===== src/rtl/keypad_pkg.sv =====
// Shared types and the key legend for the keypad debounce/decode path.
// Index convention everywhere: {row_idx, col_idx}, where index 0 is the top row / left column.
package keypad_pkg;

  typedef enum logic [1:0] {
    NONE,
    SINGLE,
    INVALID
  } frame_kind_e;

  typedef enum logic [1:0] {
    IDLE,
    DEBOUNCE,
    HELD,
    RELEASE
  } kd_state_e;

  // Rows top to bottom: 1 2 3 A / 4 5 6 B / 7 8 9 C / E 0 F D
  localparam logic [3:0] KEY_LUT [16] = '{
    4'h1, 4'h2, 4'h3, 4'hA,
    4'h4, 4'h5, 4'h6, 4'hB,
    4'h7, 4'h8, 4'h9, 4'hC,
    4'hE, 4'h0, 4'hF, 4'hD
  };

  // Bit 3 is position 0; the caller guarantees v is one-hot.
  function automatic logic [1:0] onehot_to_idx(input logic [3:0] v);
    case (v)
      4'b1000: return 2'd0;
      4'b0100: return 2'd1;
      4'b0010: return 2'd2;
      default: return 2'd3;
    endcase
  endfunction

endpackage


===== src/rtl/key_debounce_decode_if.sv =====
// Decoded-key channel from the debouncer to the display/entry logic.
// valid/ready: the master raises key_valid with key_code and holds both steady until a
// cycle where key_valid & key_ready are high; that cycle is the transfer.
interface key_debounce_decode_if;
  logic [3:0] key_code;
  logic       key_valid;
  logic       key_ready;

  modport master (output key_code, output key_valid, input key_ready);
  modport slave  (input key_code, input key_valid, output key_ready);
endinterface


===== src/rtl/kp_frame_collector.sv =====
// Reduces each 4-cycle scan frame (ending on column 4'b0001) to NONE / SINGLE(idx) / INVALID,
// presented one cycle after the frame-end cycle together with a frame_done strobe.
module kp_frame_collector
  import keypad_pkg::*;
(
  input  logic        clk,
  input  logic        reset,
  input  logic [7:0]  rcbits,
  output logic        frame_done,
  output frame_kind_e frame_kind,
  output logic [3:0]  frame_idx
);

  logic [3:0] row;
  logic [3:0] col;
  logic       frame_end;
  logic [1:0] hits_q, hits_d;
  logic [3:0] idx_q, idx_d;
  logic       bad_q, bad_d;
  logic       synced_q;

  assign row       = rcbits[7:4];
  assign col       = rcbits[3:0];
  assign frame_end = (col == 4'b0001);

  // Accumulator including the current cycle, so the frame-end cycle counts.
  always_comb begin
    hits_d = hits_q;
    idx_d  = idx_q;
    bad_d  = bad_q | ~$onehot(col);
    if ($countones(row) > 1) begin
      hits_d = 2'd2;
    end else if ($countones(row) == 1) begin
      idx_d  = {onehot_to_idx(row), onehot_to_idx(col)};
      hits_d = (hits_q == 2'd0) ? 2'd1 : 2'd2;
    end
  end

  always_ff @(posedge clk) begin
    if (reset) begin
      hits_q     <= 2'd0;
      idx_q      <= 4'd0;
      bad_q      <= 1'b0;
      synced_q   <= 1'b0;
      frame_done <= 1'b0;
      frame_kind <= NONE;
      frame_idx  <= 4'd0;
    end else begin
      frame_done <= frame_end;
      if (frame_end) begin
        hits_q    <= 2'd0;
        idx_q     <= 4'd0;
        bad_q     <= 1'b0;
        synced_q  <= 1'b1;
        frame_idx <= idx_d;
        // The first frame after reset may have started before reset released.
        if (!synced_q || bad_d || hits_d == 2'd2) frame_kind <= INVALID;
        else if (hits_d == 2'd1)                  frame_kind <= SINGLE;
        else                                      frame_kind <= NONE;
      end else begin
        hits_q <= hits_d;
        idx_q  <= idx_d;
        bad_q  <= bad_d;
      end
    end
  end

endmodule


===== src/rtl/key_debounce_decode.sv =====
// Debounces per-frame keypad results, decodes the accepted key to a hex digit and offers it on
// a valid/ready channel; a new press while a key is still pending raises a one-cycle overrun.
module key_debounce_decode
  import keypad_pkg::*;
#(
  parameter int DEBOUNCE_FRAMES = 4,
  parameter int RELEASE_FRAMES  = 4
) (
  input  logic                         clk,
  input  logic                         reset,
  input  logic [7:0]                   rcbits,
  key_debounce_decode_if.master        key_if,
  output logic                         key_held,
  output logic                         overrun,
  output kd_state_e                    state_dbg
);

  localparam int CW = $clog2(DEBOUNCE_FRAMES + 1);
  localparam int RW = $clog2(RELEASE_FRAMES + 1);

  logic        frame_done;
  frame_kind_e frame_kind;
  logic [3:0]  frame_idx;

  kd_state_e     state_q, state_d;
  logic [CW-1:0] cnt_q, cnt_d;
  logic [RW-1:0] rcnt_q, rcnt_d;
  logic [3:0]    cand_q, cand_d;
  logic [3:0]    code_q, code_d;
  logic          valid_q, valid_d;
  logic          overrun_q, overrun_d;
  logic          accept;
  logic          handshake;

  kp_frame_collector u_collector (
    .clk        (clk),
    .reset      (reset),
    .rcbits     (rcbits),
    .frame_done (frame_done),
    .frame_kind (frame_kind),
    .frame_idx  (frame_idx)
  );

  always_comb begin
    state_d = state_q;
    cnt_d   = cnt_q;
    rcnt_d  = rcnt_q;
    cand_d  = cand_q;
    accept  = 1'b0;
    if (frame_done) begin
      case (state_q)
        IDLE: begin
          if (frame_kind == SINGLE) begin
            cand_d = frame_idx;
            if (DEBOUNCE_FRAMES == 1) begin
              accept  = 1'b1;
              state_d = HELD;
              cnt_d   = '0;
            end else begin
              state_d = DEBOUNCE;
              cnt_d   = CW'(1);
            end
          end
        end
        DEBOUNCE: begin
          if (frame_kind == SINGLE && frame_idx == cand_q) begin
            if (int'(cnt_q) + 1 >= DEBOUNCE_FRAMES) begin
              accept  = 1'b1;
              state_d = HELD;
              cnt_d   = '0;
            end else begin
              cnt_d = cnt_q + 1'b1;
            end
          end else if (frame_kind == SINGLE) begin
            cand_d = frame_idx;
            cnt_d  = CW'(1);
          end else begin
            state_d = IDLE;
            cnt_d   = '0;
          end
        end
        HELD: begin
          // No rollover: any non-empty frame keeps the current key held.
          if (frame_kind == NONE) begin
            if (RELEASE_FRAMES == 1) begin
              state_d = IDLE;
            end else begin
              state_d = RELEASE;
              rcnt_d  = RW'(1);
            end
          end
        end
        RELEASE: begin
          if (frame_kind == NONE) begin
            if (int'(rcnt_q) + 1 >= RELEASE_FRAMES) begin
              state_d = IDLE;
              rcnt_d  = '0;
            end else begin
              rcnt_d = rcnt_q + 1'b1;
            end
          end else begin
            state_d = HELD;
            rcnt_d  = '0;
          end
        end
        default: state_d = IDLE;
      endcase
    end
  end

  // A transfer in the same cycle as an accept frees the slot before the new key loads.
  always_comb begin
    handshake = valid_q & key_if.key_ready;
    code_d    = code_q;
    valid_d   = valid_q & ~handshake;
    overrun_d = 1'b0;
    if (accept) begin
      if (valid_d) begin
        overrun_d = 1'b1;
      end else begin
        code_d  = KEY_LUT[cand_d];
        valid_d = 1'b1;
      end
    end
  end

  always_ff @(posedge clk) begin
    if (reset) begin
      state_q   <= IDLE;
      cnt_q     <= '0;
      rcnt_q    <= '0;
      cand_q    <= 4'd0;
      code_q    <= 4'd0;
      valid_q   <= 1'b0;
      overrun_q <= 1'b0;
    end else begin
      state_q   <= state_d;
      cnt_q     <= cnt_d;
      rcnt_q    <= rcnt_d;
      cand_q    <= cand_d;
      code_q    <= code_d;
      valid_q   <= valid_d;
      overrun_q <= overrun_d;
    end
  end

  assign key_if.key_code  = code_q;
  assign key_if.key_valid = valid_q;
  assign key_held         = (state_q == HELD) || (state_q == RELEASE);
  assign overrun          = overrun_q;
  assign state_dbg        = state_q;

endmodule


===== src/flat_wrapper.sv =====
// flat-port wrapper written by rule: the top's interface ports become plain ports
module key_debounce_decode_flat import keypad_pkg::*;
#(
  parameter int DEBOUNCE_FRAMES = 4,
  parameter int RELEASE_FRAMES  = 4
)
  (clk, reset, rcbits, key_held, overrun, state_dbg, key_if_key_code, key_if_key_valid, key_if_key_ready);
  key_debounce_decode_if key_if_i ();
  input  logic clk;
  input  logic reset;
  input  logic [7:0] rcbits;
  output logic key_held;
  output logic overrun;
  output kd_state_e state_dbg;
  output wire logic [$bits(key_if_i.key_code)-1:0] key_if_key_code;
  output wire logic [$bits(key_if_i.key_valid)-1:0] key_if_key_valid;
  input wire logic [$bits(key_if_i.key_ready)-1:0] key_if_key_ready;
  assign key_if_key_code = key_if_i.key_code;
  assign key_if_key_valid = key_if_i.key_valid;
  assign key_if_i.key_ready = key_if_key_ready;
  key_debounce_decode #(.DEBOUNCE_FRAMES(DEBOUNCE_FRAMES), .RELEASE_FRAMES(RELEASE_FRAMES)) u_core (.clk(clk), .reset(reset), .rcbits(rcbits), .key_if(key_if_i), .key_held(key_held), .overrun(overrun), .state_dbg(state_dbg));
endmodule

===== config.mk =====
export PLATFORM = asap7
export DESIGN_NAME = key_debounce_decode_flat
export DESIGN_NICKNAME = d
export VERILOG_FILES = /design/src/rtl/keypad_pkg.sv /design/src/rtl/key_debounce_decode_if.sv /design/src/rtl/kp_frame_collector.sv /design/src/rtl/key_debounce_decode.sv /design/src/flat_wrapper.sv
export SDC_FILE = /design/constraint.sdc
export NUM_CORES = 1
export LEC_CHECK = 0
export ABC_AREA = 1
export BUFFER_PORTS_ARGS = -buffer_cell BUFx2_ASAP7_75t_R
export CAP_MARGIN = 5
export CORE_MARGIN = 2
export CORE_UTILIZATION = 55
export CORNER = BC
export DETAILED_ROUTE_END_ITERATION = 12
export HOLD_SLACK_MARGIN = 8.0
export PLACE_DENSITY = 0.79
export SYNTH_ARGS = -nofsm -noshare
export SYNTH_HDL_FRONTEND = slang
export SYNTH_SLANG_ARGS = --single-unit

===== constraint.sdc =====
# times in ps, capacitances in fF
create_clock -name clk -period 560 [get_ports clk]
set_clock_uncertainty 5 [all_clocks]
set_input_delay 56 -clock clk [delete_from_list [all_inputs] [get_ports clk]]
set_output_delay 56 -clock clk [all_outputs]
set_load 2 [all_outputs]

==> flow_summary.yaml, run 1 <==
grt:
  grt_pass1_vias: 1657
  grt_usage_pct: 4.41
  grt_max_degree: 14
  overflow: 0
  grt_first_pass_wirelength_um: 707
worst_setup_path:
  crit_required_ps: 581
  crit_arrival_ps: 228
  cp_max_fo: 9
  r2r_setup_slack_ps: 353
  crit_path_cell_trace: "NOR2x2 -> NAND2x1 -> OAI21x1 -> INVx4 -> AND3x1 -> OAI21x1 -> AOI21x1"
  crit_slowest_cell: "DFFHQNx1"
  cpPeakStageDelay_ps: 56
  cp-end-kind: "flop"
  r2r-start: "u_core.u_collector.frame_kind[0]$_SDFFE_PP0P_"
  start_kind: "flop"
  crit_type: "flop to flop"
  rr_worst_depth: 7
  path_common_cell: "OAI21x1"
  reg2reg_to: "u_core.key_if.key_code[0]$_SDFFE_PP0P_"
synth:
  ys_seq_elements: 31
  synthFlopType: "DFFHQNx1"
  async_reset_ff_share_pct: 0
  synth_area_um2: 27.9
  yosysTopAreaCellShare_pct: 32.4
  yosys_warnings: 1
  avgSynthCellArea_um2: 0.127
  syn-num-nets: 232
  yosysMostFrequentCell: "INVx1"
  synth_area_leaders: "DFFHQNx1 32%, OAI21x1 7.1%, NAND2x1 6.6%"
  synth_cells: 220
  yosysSeqAreaShare_pct: 32.4
  yosysTopAreaCell: "DFFHQNx1"
  ys_types: 29
  ys_top_cells_by_count: "35 x INVx1, 31 x DFFHQNx1, 21 x NAND2x1, 21 x NOR2x1, 17 x OAI21x1"
clocking:
  cts_resized: 0
  cts_tree: "done"
  post-cts-setup-buffer-count: 0
  clk_path_buf_depth: 2
  clk_transition_reported_paths_ps: 22
  htree_num_levels: 2
  cts_root_buf: "BUFx2"
  insertion_delay_ps: 37
  clkSinkCount: 31
  cts_buffers: 5
  holdBufCountCts: 0
timing:
  relSlewSlack_pct: 76.6
  min_period_ps: 207
  setup_tns_ps: 0
  worst_pin_slew_ps: 75.0
  final_hold_viol_count: 0
  fmax_mhz: 4830
  finalMaxSlewViolations: 0
  rsz0062_at_grt: "no"
  setup_violations: 0
  period_share_pct: 37.0
power:
  p_leak_nw: 19.2
  p_per_area_nw_per_um2: 5250
  ir_worst_vdd_v: 0.00106
routing:
  firstDrtPassIters: 2
  wl_m3_um: 191
  dr.max_layer_used: "M5"
  ant_nets: 0
  drt_iter0_markers: 26
  drcViolationCount: 0
  drt-total-wl_um: 401
  wl_m4_um: 32
  via_count: 1687
  viasPerCell: 5.78
  wl_m2_um: 166
  avgRoutedWirePerCell_um: 1.37
outcome:
  status: "finished clean"
finish:
  fin_area_um2: 31.2
  drive_gt1_share_pct: 28.1
  nFillCells: 272
  n_antenna_cell: 0
  area_growth_pct: 11.7
  nets: 254
place:
  dp_hpwl_um: 334
  io_buffer_count: 19
  place_congestion: 0.526
  place_area_um2: 30.5
floorplanning:
  start_util_pct: 58.5
  die_y_um: 11.1
  rows: 25
  fp.dieW_um: 11.1
  core_area_um2: 47.7
  num_io_pins: 20
  die_area_um2: 124
worst_hold_path:
  holdCritStartpoint: "u_core.u_collector.frame_idx[2]$_SDFFE_PP0P_"
  hp-class: "flop to flop"
  hold_path_depth: 1
  hold_end: "u_core.u_collector.frame_idx[2]$_SDFFE_PP0P_"
job:
  drv_cap: 0
how the worst max path moves through the flow:
stage | startpoint | end | slack (ps) | cells after the start
floorplan | rcbits[4] | u_core.u_collector.frame_idx[1]$_SDFFE_PP0P_ | 351 | 7
global placement | rcbits[4] | u_core.u_collector.frame_idx[1]$_SDFFE_PP0P_ | 325 | 8
detailed placement | rcbits[4] | u_core.u_collector.frame_idx[1]$_SDFFE_PP0P_ | 321 | 8
CTS | u_core.u_collector.frame_kind[0]$_SDFFE_PP0P_ | u_core.key_if.key_code[0]$_SDFFE_PP0P_ | 353 | 7
global route | u_core.state_dbg[1]$_SDFFE_PP0P_ | u_core.key_if.key_code[3]$_SDFFE_PP0P_ | 346 | 9
finish | u_core.u_collector.frame_kind[0]$_SDFFE_PP0P_ | u_core.key_if.key_code[0]$_SDFFE_PP0P_ | 353 | 7
sequential cells by signal (all words and copies together), names as in the netlist, 2 cells and up:
| signal | count |
|---|---|
| u_core.u_collector.hits_q | 2 |
| u_core.state_dbg | 2 |
| u_core.key_if.key_code | 4 |
| u_core.cnt_q | 2 |
| u_core.cand_q | 4 |
| u_core.u_collector.idx_q | 4 |
| u_core.rcnt_q | 2 |
| u_core.u_collector.frame_kind | 2 |
| u_core.u_collector.frame_idx | 4 |
report_power, final:
part           switching (mW)  internal, mW  total (mW)
sequential            0.00123        0.0856      0.0869
clock                  0.0287        0.0283      0.0570
combinational          0.0117       0.00805      0.0198
total                  0.0417         0.122       0.164
metal layers:
metal  track usage [%]  vias to the layer above
M5                1.30                        0
M1                   -                      745
M6                   0                        0
M3                8.50                       43
M4                2.66                       10
M7                   0                        -
M2                8.98                      889
cell type report:
type	count	area, um2	share of cell area [%]
Tap cell	50	1.46	4.67
Clock buffer	7	0.714	2.29
Timing Repair Buffer	19	1.39	4.44
Multi-Input combinational cell	144	16.5	53.0
Sequential cell	31	9.04	29.0
Inverter	41	2.06	6.59
cell families after synthesis:
logic type	synth area share, %
buf+inv	8.40
flops	32.4
xor+xnor	3.44
compound gates	25.0
simple gates	30.1
fa+ha+maj	0.731
cell usage in the layout (no fill, tap or decap), drive strengths merged:
cell    count
AND2        9
AND3        5
AO21        8
AO22        1
AOI21      14
AOI211      5
AOI22       1
BUF        26
DFFHQN     31
FA          1
INV        41
NAND2      25
NAND3       7
NOR2       26
NOR3        3
OA21        8
OA211       1
OAI21      17
OAI22       4
OR4         3
XOR2        6
metrics by stage:
step	instances	worst slack, ps	power (mW)	hold slack [ps]	util [%]
final	292	353	0.164	36.5	65.3
after floorplan	220	351	0.106	34.5	-
after detailed placement	285	321	0.110	35.8	63.8
after CTS	292	353	0.164	36.2	65.3
after global routing	292	346	0.168	35.2	65.3
after global placement	285	325	0.110	35.8	63.8
worst max-delay path, delay by kind of cell (launching register included):
kind	cells	cell delay, ps
buf+inv	1	15
flops	1	56
compound gates	3	45
simple gates	3	70
Note: power is estimated with default switching activity, not from simulation.
==> run 2: changes to the inputs <==
==> constraint.sdc (replaced) <==
# times in ps, capacitances in fF
create_clock -name clk -period 210 [get_ports clk]
set_clock_uncertainty 5 [all_clocks]
set_input_delay 21 -clock clk [delete_from_list [all_inputs] [get_ports clk]]
set_output_delay 21 -clock clk [all_outputs]
set_load 2 [all_outputs]
==> flow_summary.yaml, run 2 (synthesis gave the netlist of run 1 again) <==
worst_setup_path:
  path_common_cell: "OAI21x1"
  crit_type: "flop to flop"
  cp_max_fo: 6
  crit_slowest_cell: "DFFHQNx1"
  cp-end-kind: "flop"
  crit_buf_inv: 3
  crit_required_ps: 232
  crit_path_cell_trace: "INVx6 -> NOR2x2 -> NAND3x2 -> NAND2x2 -> INVx5 -> BUFx3 -> NAND2x1 -> OAI21x1 -> OAI21x1 -> AOI21x1"
  cpPeakStageDelay_ps: 55
  crit_family: "simple AND/OR/NAND/NOR gates"
  start_kind: "flop"
  crit_arrival_ps: 219
worst_hold_path:
  hp-class: "input port to flop"
grt:
  grt_pass1_vias: 1709
  grt_max_degree: 12
  overflow: 0
  grt_usage_pct: 4.35
  grt_first_pass_wirelength_um: 710
power:
  ir_worst_vdd_v: 0.00288
  p_per_area_nw_per_um2: 15400
  p_leak_nw: 21.0
clocking:
  cts_root_buf: "BUFx2"
  insertion_delay_ps: 38
  cts_buffers: 5
  clk_transition_reported_paths_ps: 24
  clk_path_buf_depth: 2
  post-cts-setup-buffer-count: 0
  htree_num_levels: 2
  clkSinkCount: 31
  cts_tree: "done"
floorplanning:
  fp.dieW_um: 11.1
  num_io_pins: 20
  die_y_um: 11.1
  core_area_um2: 47.7
  die_area_um2: 124
  start_util_pct: 58.5
  rows: 25
finish:
  nets: 266
  final_cell_mix: "35 x INVx1, 31 x DFFHQNx1, 28 x BUFx2"
  n_antenna_cell: 0
  fin_util_pct: 68.4
  finalNonFillerCells: 305
  area_growth_pct: 16.9
  final_common_cell: "INVx1"
  nFillCells: 259
  drive_gt1_share_pct: 31.8
timing:
  rsz0062_at_grt: "no"
  setup_tns_ps: 0
  setup_ws_ps: 12.9
  holdWs_ps: 10.1
  finalMaxSlewViolations: 0
  min_period_ps: 197
  setup_violations: 0
  final_hold_viol_count: 0
  worst_pin_slew_ps: 75.1
  fmax_mhz: 5070
  relSlewSlack_pct: 76.5
  period_share_pct: 93.8
place:
  placed_cells: 294
  dp_hpwl_um: 345
  place_ws_ps: 6.05
  place_congestion: 0.523
  io_buffer_count: 19
routing:
  drt-total-wl_um: 411
  ant_nets: 0
  drt_iter0_markers: 25
  viasPerCell: 5.71
  avgRoutedWirePerCell_um: 1.35
  firstDrtPassIters: 2
  drcViolationCount: 0
  via_count: 1742
job:
  drv_cap: 0
outcome:
  status: "finished clean"
-- run 2: changes by cell type in the layout (fill, tap and decap cells not counted), sizes merged --
cell / previous run / this run
BUF: 26 / 39
-- run 2: worst min-delay path, stage by stage --
cell and delay, ps:
BUFx2 15, NOR2x1 11, AOI22x1 10, NOR2x1 7
-- run 2: through the flow --
step | cell area (um2) | power (mW)
2_1_floorplan | 27.9 | 0.283
3_3_place_gp | 31.3 | 0.295
3_5_place_dp | 31.3 | 0.296
4_1_cts | 32.7 | 0.504
5_1_grt | 32.7 | 0.514
6_report | 32.7 | 0.502
-- run 2: power breakdown --
group	internal, mW	switching [mW]	leakage (nW)
combinational	0.0238	0.0324	15.0
sequential	0.228	0.00311	5.08
clock	0.133	0.0811	0.946
-- run 2: final timing paths --
kind / startpoint / end / slack, ps / depth (start not counted)
setup / recovery: u_core.state_dbg[1]$_SDFFE_PP0P_ / u_core.key_if.key_code[0]$_SDFFE_PP0P_ / 13 / 10
hold / removal: rcbits[6] / u_core.u_collector.idx_q[3]$_SDFF_PP0_ / 10 / 4
setup reg to reg: u_core.state_dbg[1]$_SDFFE_PP0P_ / u_core.key_if.key_code[0]$_SDFFE_PP0P_ / 13 / 10
hold reg to reg: u_core.u_collector.frame_idx[2]$_SDFFE_PP0P_ / u_core.u_collector.frame_idx[2]$_SDFFE_PP0P_ / 37 / 1
-- run 2: routing by layer --
layer  vias to the layer above  global-route usage, %  routed length (um)
M1                         770                      -                   -
M2                         916                   8.75                 169
M3                          45                   8.80                 199
M4                          11                   2.24                  32
M5                           0                   1.30                   9
M6                           0                      0                   0
M7                           -                      0                   0
-- run 2: area by class of cell --
| class | instances | area (um2) | share of cell area (%) |
|---|---|---|---|
| multi-input combinational | 144 | 16.5 | 50.7 |
| sequential | 31 | 9.04 | 27.7 |
| tap | 50 | 1.46 | 4.46 |
| inverter | 41 | 2.06 | 6.29 |
| clock buffer | 8 | 1.11 | 3.39 |
| timing repair buffer | 31 | 2.45 | 7.50 |
-- run 2: what timing repair did --
action	in CTS	in global routing
endpoints found under the hold margin	5	0
hold buffers	3	0
resized for setup	0	0
==> run 3: changes to the inputs <==
--- a/config.mk
+++ b/config.mk
@@ -5,14 +5,14 @@
 export SDC_FILE = /design/constraint.sdc
 export NUM_CORES = 1
 export LEC_CHECK = 0
-export ABC_AREA = 1
 export BUFFER_PORTS_ARGS = -buffer_cell BUFx2_ASAP7_75t_R
 export CAP_MARGIN = 5
-export CORE_MARGIN = 2
+export CORE_MARGIN = 1
 export CORE_UTILIZATION = 55
 export CORNER = BC
 export DETAILED_ROUTE_END_ITERATION = 12
 export HOLD_SLACK_MARGIN = 8.0
+export MAX_ROUTING_LAYER = M5
 export PLACE_DENSITY = 0.79
 export SYNTH_ARGS = -nofsm -noshare
 export SYNTH_HDL_FRONTEND = slang
==> flow_summary.yaml, run 3 <==
outcome:
  status: "finished clean"
synth:
  syn-num-nets: 246
  synth_cells: 234
  yosysMostFrequentCell: "DFFHQNx1"
  ys_top_cells_by_count: "31 x DFFHQNx1, 26 x INVx1, 18 x NOR2x1, 14 x AO21x1"
  ys_types: 37
  yosys_warnings: 1
  async_reset_ff_share_pct: 0
  avgSynthCellArea_um2: 0.125
  ys_seq_elements: 31
  yosysTopAreaCell: "DFFHQNx1"
  yosysTopAreaCellShare_pct: 30.8
  synthFlopType: "DFFHQNx1"
  synth_area_um2: 29.4
  synth_area_leaders: "DFFHQNx1 31%, NOR2x1 5.4%, XNOR2x2 4.4%"
  yosysSeqAreaShare_pct: 30.8
worst_setup_path:
  rr_worst_depth: 5
  endpoint: "u_core.key_if.key_code[2]$_SDFFE_PP0P_"
  crit_slowest_cell: "DFFHQNx1"
  cp-end-kind: "flop"
  crit_path_cell_trace: "BUFx3 -> OR4x2 -> AO21x1 -> OR4x1 -> AO32x1"
  crit_required_ps: 243
  cp.depth: 5
  start_kind: "flop"
  cp_max_fo: 15
  crit_family: "simple AND/OR/NAND/NOR gates"
  crit_arrival_ps: 231
  crit_buf_inv: 1
  crit_type: "flop to flop"
  r2r_setup_slack_ps: 12
  reg2reg_to: "u_core.key_if.key_code[2]$_SDFFE_PP0P_"
  cpPeakStageDelay_ps: 48
  setup.worst_path.start: "u_core.u_collector.frame_kind[0]$_SDFFE_PP0P_"
  r2r-start: "u_core.u_collector.frame_kind[0]$_SDFFE_PP0P_"
worst_hold_path:
  hp-class: "input port to flop"
  holdCritStartpoint: "rcbits[7]"
finish:
  nets: 278
  area_growth_pct: 14.0
  nFillCells: 260
  drive_gt1_share_pct: 36.7
  fin_area_um2: 33.5
  n_antenna_cell: 0
  final_cell_mix: "31 x DFFHQNx1, 27 x BUFx2, 26 x INVx1"
  final_common_cell: "DFFHQNx1"
grt:
  grt_pass1_vias: 1984
  grt_first_pass_wirelength_um: 831
  grt_max_degree: 16
  grt_usage_pct: 9.47
  overflow: 0
power:
  ir_worst_vdd_v: 0.00374
  p_leak_nw: 22.2
  p_per_area_nw_per_um2: 13700
routing:
  ant_nets: 0
  firstDrtPassIters: 2
  drcViolationCount: 0
  avgRoutedWirePerCell_um: 1.50
  drt-total-wl_um: 479
  via_count: 2043
  drt_iter0_markers: 16
  viasPerCell: 6.40
timing:
  min_period_ps: 198
  rsz0062_at_grt: "no"
  period_share_pct: 94.3
  relSlewSlack_pct: 84.1
  finalMaxSlewViolations: 0
  worst_pin_slew_ps: 50.9
  final_hold_viol_count: 0
  setup_tns_ps: 0
  setup_violations: 0
  fmax_mhz: 5050
place:
  place_area_um2: 32.5
  place_congestion: 0.588
  dp_hpwl_um: 376
  io_buffer_count: 19
clocking:
  insertion_delay_ps: 38
  htree_num_levels: 2
  cts_tree: "done"
  cts_root_buf: "BUFx2"
  cts_resized: 0
  clkSinkCount: 31
  clk_transition_reported_paths_ps: 24
  clk_path_buf_depth: 2
  cts_buffers: 5
floorplanning:
  die_y_um: 9.30
  rows: 26
  start_util_pct: 57.8
  die_area_um2: 86.6
  core_area_um2: 50.8
  fp.dieW_um: 9.30
  num_io_pins: 20
job:
  drv_cap: 0
-- run 3: how the worst min path moves through the flow --
stage	endpoint	slack, ps	depth (start not counted)
floorplan	u_core.key_if.key_valid$_SDFF_PP0_	28	2
global placement	u_core.u_collector.idx_q[1]$_SDFF_PP0_	34	1
detailed placement	u_core.u_collector.idx_q[1]$_SDFF_PP0_	35	1
CTS	u_core.u_collector.idx_q[3]$_SDFF_PP0_	10	4
global route	u_core.u_collector.idx_q[3]$_SDFF_PP0_	8	4
finish	u_core.u_collector.idx_q[3]$_SDFF_PP0_	10	4
-- run 3: routing by layer --
| layer | wire [um] | vias up | global-route usage, % |
|---|---|---|---|
| M1 | - | 889 | - |
| M2 | 195 | 1070 | 15.7 |
| M3 | 243 | 72 | 15.3 |
| M4 | 30 | 12 | 2.39 |
| M5 | 9 | 0 | 1.81 |
| M6 | 0 | 0 | - |
| M7 | 0 | - | - |
-- run 3: area by class of cell --
type                            count  area [um2]  area share [%]
Multi-Input combinational cell    160        17.7            52.8
Sequential cell                    31        9.04            27.0
Timing Repair Buffer               40        3.18            9.50
Tap cell                           52        1.52            4.53
Inverter                           28        1.28            3.83
Clock buffer                        7       0.714            2.14
Clock inverter                      1      0.0729           0.218
-- run 3: what timing repair did --
item / CTS / global route
hold buffers: 3 / 0
hold endpoints to repair: 4 / 0
setup buffers: 0 / 0
-- run 3: report_power, final --
part           switching, mW  internal, mW
Combinational         0.0341        0.0334
Clock                 0.0809        0.0780
Sequential           0.00373         0.230
Total                  0.119         0.341
-- run 3: worst register-to-register path, stage by stage, from the launching register on --
cell	delay, ps
DFFHQNx1	48
BUFx3	20
OR4x2	47
AO21x1	30
OR4x1	26
AO32x1	23
-- run 3: kinds of logic after synthesis --
group           share of synthesized area [%]
simple gates                             30.3
compound gates                           23.2
buf+inv                                  9.04
flops                                    30.8
xor+xnor                                 5.51
fa+ha+maj                                1.14
-- run 3: stage by stage --
stage	hold WS [ps]	instances	power, mW	worst slack [ps]	util (%)
6_report	9.73	319	0.460	11.9	65.9
5_1_grt	8.47	319	0.471	7.60	65.9
4_1_cts	9.63	319	0.461	12.6	65.9
3_5_place_dp	34.7	308	0.309	-0.500	63.9
3_3_place_gp	34.3	308	0.308	2.35	63.9
2_1_floorplan	28.3	234	0.293	14.3	-
